`src/rtl/layer_compositor.sv`:
```
// layer_compositor
//
// Per-pixel layer compositor for the VGA path. Among NUM_LAYERS drawing
// objects it selects the highest-index layer that requests the pixel, is not
// colour-keyed and is not hidden by the frame-synchronous blink. If no layer
// qualifies, the background colour is used. The RGB332 result is expanded to
// 8-bit R/G/B channels. Fixed two-register latency and no stalls.
//
// Parameters:
//   NUM_LAYERS   number of object layers (index NUM_LAYERS-1 = top priority)
//   TRANSPARENT  RGB332 colour key meaning "not drawn"
//   BLINK_FRAMES frames per blink half-period
//   REPLICATE    0 = zero-pad channel LSBs, 1 = replicate MSBs into LSBs
//
// Ports:
//   CLK, RESET         pixel clock, synchronous active-high reset
//   pixel_valid        pixel lies in the active display area
//   start_of_frame     one-cycle pulse at frame start
//   draw_req           per-layer draw request
//   layer_rgb          per-layer RGB332, layer i in bits [8i+7:8i]
//   blink_en           per-layer blink enable
//   background_rgb     background RGB332 (never keyed)
//   m_mVGA_R/G/B       expanded 8-bit colour channels
//   out_valid          pixel_valid delayed to match the colour outputs
//   out_layer          winning layer index, NUM_LAYERS = background/blank
//   blink_phase        0 = blinking layers shown, 1 = hidden
module layer_compositor #(
  parameter int         NUM_LAYERS   = 5,
  parameter logic [7:0] TRANSPARENT  = 8'hFF,
  parameter int         BLINK_FRAMES = 16,
  parameter bit         REPLICATE    = 1'b0
) (
  input  logic                                CLK,
  input  logic                                RESET,
  input  logic                                pixel_valid,
  input  logic                                start_of_frame,
  input  logic [NUM_LAYERS-1:0]               draw_req,
  input  logic [8*NUM_LAYERS-1:0]             layer_rgb,
  input  logic [NUM_LAYERS-1:0]               blink_en,
  input  logic [7:0]                          background_rgb,
  output logic [7:0]                          m_mVGA_R,
  output logic [7:0]                          m_mVGA_G,
  output logic [7:0]                          m_mVGA_B,
  output logic                                out_valid,
  output logic [$clog2(NUM_LAYERS+1)-1:0]     out_layer,
  output logic                                blink_phase
);

  localparam int LW = $clog2(NUM_LAYERS + 1);
  localparam int CW = $clog2(BLINK_FRAMES) + 1;

  // ---------------------------------------------------------------------------
  // Blink counter: counts frame starts, toggles the phase every BLINK_FRAMES.
  // ---------------------------------------------------------------------------
  logic [CW-1:0] blink_cnt;

  always_ff @(posedge CLK) begin
    if (RESET) begin
      blink_cnt   <= '0;
      blink_phase <= 1'b0;
    end else if (start_of_frame) begin
      if (blink_cnt == CW'(BLINK_FRAMES - 1)) begin
        blink_cnt   <= '0;
        blink_phase <= ~blink_phase;
      end else begin
        blink_cnt <= blink_cnt + 1'b1;
      end
    end
  end

  // ---------------------------------------------------------------------------
  // Candidate qualification and priority selection.
  // The registered blink_phase is used here, so a toggle caused by a
  // start_of_frame pulse only affects pixels sampled on later edges.
  // ---------------------------------------------------------------------------
  logic [NUM_LAYERS-1:0] cand;
  logic [7:0]            sel_c;
  logic [LW-1:0]         sel_idx;

  always_comb begin
    cand = '0;
    for (int unsigned i = 0; i < NUM_LAYERS; i++) begin
      cand[i] = draw_req[i]
             && (layer_rgb[8*i +: 8] != TRANSPARENT)
             && !(blink_en[i] && blink_phase);
    end
  end

  always_comb begin
    sel_c   = background_rgb;
    sel_idx = LW'(NUM_LAYERS);
    // Ascending scan: a later (higher-index) candidate overrides earlier ones.
    for (int unsigned i = 0; i < NUM_LAYERS; i++) begin
      if (cand[i]) begin
        sel_c   = layer_rgb[8*i +: 8];
        sel_idx = LW'(i);
      end
    end
    // Blanking: outside the active area the colour is black and the index
    // reports the background slot, regardless of requests.
    if (!pixel_valid) begin
      sel_c   = '0;
      sel_idx = LW'(NUM_LAYERS);
    end
  end

  // ---------------------------------------------------------------------------
  // Stage 1: selected colour, index and valid.
  // ---------------------------------------------------------------------------
  logic [7:0]    s1_c;
  logic [LW-1:0] s1_idx;
  logic          s1_valid;

  always_ff @(posedge CLK) begin
    if (RESET) begin
      s1_c     <= '0;
      s1_idx   <= '0;
      s1_valid <= 1'b0;
    end else begin
      s1_c     <= sel_c;
      s1_idx   <= sel_idx;
      s1_valid <= pixel_valid;
    end
  end

  // ---------------------------------------------------------------------------
  // RGB332 to 8-bit channel expansion.
  // ---------------------------------------------------------------------------
  logic [7:0] exp_r;
  logic [7:0] exp_g;
  logic [7:0] exp_b;

  generate
    if (REPLICATE) begin : g_replicate
      always_comb begin
        exp_r = {s1_c[7:5], s1_c[7:5], s1_c[7:6]};
        exp_g = {s1_c[4:2], s1_c[4:2], s1_c[4:3]};
        exp_b = {s1_c[1:0], s1_c[1:0], s1_c[1:0], s1_c[1:0]};
      end
    end else begin : g_zero_pad
      always_comb begin
        exp_r = {s1_c[7:5], 5'b0};
        exp_g = {s1_c[4:2], 5'b0};
        exp_b = {s1_c[1:0], 6'b0};
      end
    end
  endgenerate

  // ---------------------------------------------------------------------------
  // Stage 2: expanded channels, layer index and valid.
  // ---------------------------------------------------------------------------
  always_ff @(posedge CLK) begin
    if (RESET) begin
      m_mVGA_R  <= '0;
      m_mVGA_G  <= '0;
      m_mVGA_B  <= '0;
      out_layer <= '0;
      out_valid <= 1'b0;
    end else begin
      m_mVGA_R  <= exp_r;
      m_mVGA_G  <= exp_g;
      m_mVGA_B  <= exp_b;
      out_layer <= s1_idx;
      out_valid <= s1_valid;
    end
  end

endmodule

```
`config.mk`:
```
export PLATFORM = asap7
export DESIGN_NAME = layer_compositor
export DESIGN_NICKNAME = d
export VERILOG_FILES = /design/src/rtl/layer_compositor.sv
export SDC_FILE = /design/constraint.sdc
export NUM_CORES = 1
export LEC_CHECK = 0
export BUFFER_PORTS_ARGS = -buffer_cell BUFx2_ASAP7_75t_R
export CAP_MARGIN = 20
export CELL_PAD_IN_SITES_DETAIL_PLACEMENT = 1
export CELL_PAD_IN_SITES_GLOBAL_PLACEMENT = 2
export CORE_MARGIN = 1.2
export CORE_UTILIZATION = 25
export CORNER = TC
export DETAILED_ROUTE_END_ITERATION = 10
export GPL_TIMING_DRIVEN = 0
export PLACE_DENSITY_LB_ADDON = 0.25
export REMOVE_ABC_BUFFERS = 1
export SLEW_MARGIN = 5
export SYNTH_ARGS = -nofsm -noshare
export SYNTH_HDL_FRONTEND = slang
export SYNTH_SLANG_ARGS = --single-unit
```
`constraint.sdc`:
```
# times in ps, capacitances in fF
create_clock -name CLK -period 220 [get_ports CLK]
set_input_delay 44 -clock CLK [delete_from_list [all_inputs] [get_ports CLK]]
set_output_delay 44 -clock CLK [all_outputs]
set_load 2 [all_outputs]
```
==> results.yml, run 1 <==
hold_path:
  hp-class: "in -> reg"
die:
  die_h_um: 12.4
  coreArea_um2: 96.6
  die_area_um2: 154
  die_w_um: 12.4
  io_pins: 91
  initial_core_util: 0.259
  std_cell_rows: 36
setup_path:
  cp-end-kind: "flop"
  worst-path-max-fanout: 7
  crit_required_ps: 270
  critical_path_class: "reg -> reg"
  crit_arrival_ps: 300
  critPathMaxStageDelay_ps: 65
  cp_slowest_cell: "DFFHQNx1"
  crit_chain: "INVx3 -> BUFx6f -> AOI221x1 -> OR3x1 -> OA211x2 -> AO21x2"
  startpoint_type: "flop"
yosys:
  async_flop_share: 0
  ys_warn_count: 1
  synth_top_area_frac: 0.349
  synth_xor_area_frac: 0.0192
  yosysTopAreaCell: "DFFHQNx1"
  synthCells: 200
  avgSynthCellArea_um2: 0.125
  synth.area.top_cells: "DFFHQNx1 (35%), OA211x2 (7.0%), BUFx2 (5.2%), AO21x1 (4.9%), INVx1 (4.5%)"
  yosys.area_share.simple: 0.205
  synth_cell_type_count: 34
  yosys_register_bits: 30
  synth_compound_area_frac: 0.293
  synth_fa_ha_area_frac: 0
  syn_area_um2: 25.0
  synth_comb_area_leader: "compound AO/OA/AOI/OAI gates"
  synthFlopType: "DFFHQNx1"
  ys_seq_area_frac: 0.349
clock_tree:
  cts-htree-levels: 2
  cts_tree: "done"
  cts_made_buffers: 5
  root_buffer: "BUFx2"
  clkLatencyLatePin_ps: 51
  clkSinkCount: 30
  holdBufCountCts: 0
  ctsLongestPathBuffers: 2
  cts.clk_slew.worst_paths_ps: 32
sta:
  tns_ps: -266
  max_freq_mhz: 4000
  setup_violations: 11
  worstMarginPinSlew_ps: 86.0
  relSlewSlack: 0.731
  final_max_slew_viol_count: 0
  hold_ws_ps: 14.8
  layout_min_cycle_time_ps: 250
  final.setup_skew_ps: 3.64
  timing.final.ws_setup_ps: -30.0
  rsz0062_at_grt: "yes"
  hold_viol: 0
  finalCritPeriodShare: 1.14
grt:
  grt_max_degree: 16
  grtUsageTotal: 0.0531
  grt_pass1_wl_um: 1020
  overflow: 0
  grt_pass1_vias: 2162
power:
  peakVddDrop_v: 0.00508
  clockPowerShare: 0.381
  power_switching_share: 0.249
  p_int_mw: 0.306
  p_sw_mw: 0.101
  power.density_nw_per_um2: 12200
  p_seq_frac: 0.424
  comb_power_share: 0.195
  p_leak_nw: 28.0
detailed_routing:
  wl_m3_um: 291
  first_pass_iters: 4
  drtAntennaViolNets: 0
  avgRoutedWirePerCell_um: 1.92
  vias: 2123
  dr_wl_m4_um: 87
  wl_m2_um: 249
  avgViaCountPerCell: 5.98
  wirelength_um: 681
  drc_errors: 0
  first_iter_violations: 49
cells_and_area:
  fillers: 614
  fin_util: 0.347
  register_area_um2: 8.75
  area_growth_pct: 33.9
  n_antenna_cell: 0
  multi_input_area_um2: 13.2
  fin_cells: 355
  final_net_count: 344
  layout-drive-gt1-share: 0.516
placement:
  hpwl_um: 581
  gp_congestion: 0.521
  post-place-cells: 338
  portBuffers: 74
  preCtsSetupSlack_ps: -60.4
run:
  maxCapViolCount: 0
run_status:
  status: "finished with violations"
  violations: "setup timing"
## per-stage QoR
stage | power (mW) | instance area (um^2)
after floorplan | 0.223 | 23.7
after global placement | 0.257 | 31.2
after detailed placement | 0.257 | 31.2
after CTS | 0.410 | 33.5
after global routing | 0.420 | 33.5
final | 0.408 | 33.5
## timing repair
action / CTS / global route
hold endpoints to repair: 0 / 0
gates cloned: 1 / 0
endpoints found under the setup margin: 12 / 11
setup buffers: 8 / 0
resized for setup: 9 / 0
pin swaps: 6 / 1
## cell families after synthesis
logic type | count (synthesis)
AND/OR/NAND/NOR | 54
buffers and inverters | 51
XOR/XNOR | 3
other | 1
flip-flops | 30
AO/OA/AOI/OAI | 61
## synthesized netlist by cell type, types with 4 or more instances
master,count
OA21x2,8
AO221x2,5
DFFHQNx1,30
AND3x1,4
NOR2x1,13
OR3x1,6
AOI221x1,4
INVx1,26
AND2x2,9
AO21x1,14
AND4x1,9
OR2x2,5
OA211x2,15
AO32x1,4
BUFx2,18
## worst max-delay path, delay by kind of cell (launching register included)
family	cells	cell delay (ps)
flip-flops	1	65
AND/OR/NAND/NOR	1	40
buffers and inverters	2	41
AO/OA/AOI/OAI	3	102
## power by group through the flow
stage	logic, mW	registers [mW]	clock network (mW)
after floorplan	0.0434	0.180	0
after global placement	0.0768	0.180	0
after detailed placement	0.0768	0.180	0
after CTS	0.0802	0.173	0.157
after global routing	0.0845	0.173	0.162
final	0.0797	0.173	0.155
## state kept, by name, indices dropped and copies added, names as in the netlist
name	cells
blink_cnt	5
blink_phase	1
m_mVGA_B	2
m_mVGA_G	3
m_mVGA_R	3
out_layer	3
out_valid	1
s1_c	8
s1_idx	3
s1_valid	1
## cell type report
type / instances / share of cell area
Tap cell: 72 / 0.0626
Timing Repair Buffer: 82 / 0.191
Sequential cell: 30 / 0.261
Clock buffer: 8 / 0.0335
Tie cell: 16 / 0.0209
Inverter: 28 / 0.0378
Multi-Input combinational cell: 119 / 0.393
## metal layers
metal  share of wire  track usage  vias up
M3              0.43        0.101      151
M2              0.37        0.109     1070
M7                 0            0        -
M6                 0            0        0
M5             0.076       0.0240        0
M4              0.13       0.0270       50
M1                 -            -      852
## worst paths after layout
path | to | cells past startpoint | slack, ps | from
setup reg to reg | s1_c[7] | 6 | -30 | blink_phase
hold reg to reg | out_layer[0] | 1 | 45 | s1_idx[0]
setup / recovery | s1_c[7] | 6 | -30 | blink_phase
hold / removal | s1_valid | 2 | 15 | pixel_valid
## cell usage in the layout (no fill, tap or decap), types with 3 or more instances in the layout
cell and instances:
OAI21x1 3, BUFx2 78, AO32x1 4, BUFx6f 5
AND4x1 9, BUFx3 4, OR3x1 6, OA21x2 8
AO21x2 3, AND2x2 9, DFFHQNx1 30, AND3x1 4
AO221x2 7, NOR2x1 12, OR2x2 5, INVx1 26
AOI221x1 4, AND5x1 3, AO21x1 13, TIELOx1 16
OA211x2 15
(Power assumes the default switching activity.)
==> run 2: changes to the inputs <==
SETUP_SLACK_MARGIN = 30.0   (was unset)
==> results.yml, run 2 (same netlist as run 1, synthesis figures left out) <==
run_status:
  status: "finished with violations"
  violations: "setup timing"
grt:
  overflow: 0
  grt_pass1_vias: 2192
  grt_util_m3: 0.104
  grt_pass1_wl_um: 1030
  grtUsageTotal: 0.0538
  grt_max_degree: 16
  m2_usage: 0.109
  grt_util_m4: 0.0270
  busiest_layer: "M2"
sta:
  final.setup_skew_ps: 3.93
  worstMarginPinSlew_ps: 85.7
  relSlewSlack: 0.732
  final_max_slew_viol_count: 0
  rsz0062_at_grt: "yes"
  hold_viol: 0
  layout_min_cycle_time_ps: 252
  timing.final.ws_setup_ps: -31.8
  max_freq_mhz: 3970
  finalCritPeriodShare: 1.14
  setup_violations: 11
  tns_ps: -279
placement:
  place_area_um2: 31.2
  post-place-cells: 338
  hpwl_um: 581
  gp_congestion: 0.521
  portBuffers: 74
  preCtsSetupSlack_ps: -60.4
cells_and_area:
  final_cell_mix: "BUFx2 (78), DFFHQNx1 (30), INVx1 (26)"
  top_regs: "s1_c (8), blink_cnt (5)"
  register_area_um2: 8.75
  final_net_count: 348
  fillers: 621
  multi_input_area_um2: 13.2
  n_antenna_cell: 0
  largest_register: "s1_c"
  layout-drive-gt1-share: 0.523
  largest_reg_flops: 8
  fin_area_um2: 34.0
  layout.cells.most_common: "BUFx2"
  fin_cells: 359
  area_growth_pct: 35.7
power:
  p_leak_nw: 29.1
  power.density_nw_per_um2: 12000
  peakVddDrop_v: 0.00506
  power.total_mw: 0.409
setup_path:
  critical_path_class: "reg -> reg"
  cp-end-kind: "flop"
  startpoint_type: "flop"
  crit_required_ps: 270
  crit_arrival_ps: 301
  worst-path-max-fanout: 7
clock_tree:
  clkLatencyLatePin_ps: 51
  clkSinkCount: 30
  cts_made_buffers: 5
  cts.clk_slew.worst_paths_ps: 31
  ctsLongestPathBuffers: 2
  holdBufCountCts: 0
  cts_tree: "done"
  cts-htree-levels: 2
  root_buffer: "BUFx2"
detailed_routing:
  first_iter_violations: 37
  dr_wl_m4_um: 83
  avgRoutedWirePerCell_um: 1.91
  wirelength_um: 686
  drc_errors: 0
  drtAntennaViolNets: 0
  first_pass_iters: 3
  vias: 2117
  wl_m3_um: 297
  wl_m2_um: 251
  avgViaCountPerCell: 5.90
die:
  io_pins: 91
  die_h_um: 12.4
  initial_core_util: 0.259
  coreArea_um2: 96.6
  die_area_um2: 154
  std_cell_rows: 36
  die_w_um: 12.4
run:
  maxCapViolCount: 0
hold_path:
  hp-class: "in -> reg"
[run 2: cell types whose count changed in the layout (fill, tap and decap cells not counted)]
cell    change
BUFx3       +2
BUFx6f      +2
[run 2: worst max-delay path, stage by stage (launching register included)]
cell and delay (ps):
DFFHQNx1 65, INVx3 18, BUFx6f 23, AOI221x1 41, OR3x1 40, OA211x2 37, AO21x2 24
[run 2: what timing repair did]
action	CTS	global route
pin swaps	8	1
resized for setup	10	1
setup buffers	11	1
setup endpoints to repair	13	13
gates cloned	1	0
[run 2: power breakdown]
part           switching, mW  internal, mW
logic                 0.0387        0.0429
clock network         0.0595        0.0952
registers            0.00305         0.170
[run 2: stage by stage]
stage | hold WS, ps | utilization
finish | 15.2 | 0.352
global route | 13.8 | 0.352
CTS | 14.3 | 0.351
detailed placement | 49.4 | 0.323
global placement | 48.8 | 0.323
floorplan | 38.7 | -
[run 2: final timing paths]
kind	from	cells after the start	to	slack (ps)
worst max-delay path	blink_phase	6	s1_c[7]	-32
worst min-delay path	pixel_valid	2	s1_valid	15
worst min register to register	s1_idx[0]	1	out_layer[0]	45
worst max register to register	blink_phase	6	s1_c[7]	-32
[run 2: per-layer routing]
metal / part of all wire / vias to the layer above
M1: - / 860
M7: 0 / -
M6: 0 / 0
M2: 0.37 / 1065
M3: 0.43 / 143
M4: 0.12 / 49
M5: 0.076 / 0
[run 2: final cells by class]
class,count,share of cell area
clock buffer,8,0.0330
inverter,28,0.0373
multi-input combinational,119,0.388
sequential,30,0.257
tap,72,0.0617
tie,16,0.0206
timing repair buffer,86,0.202
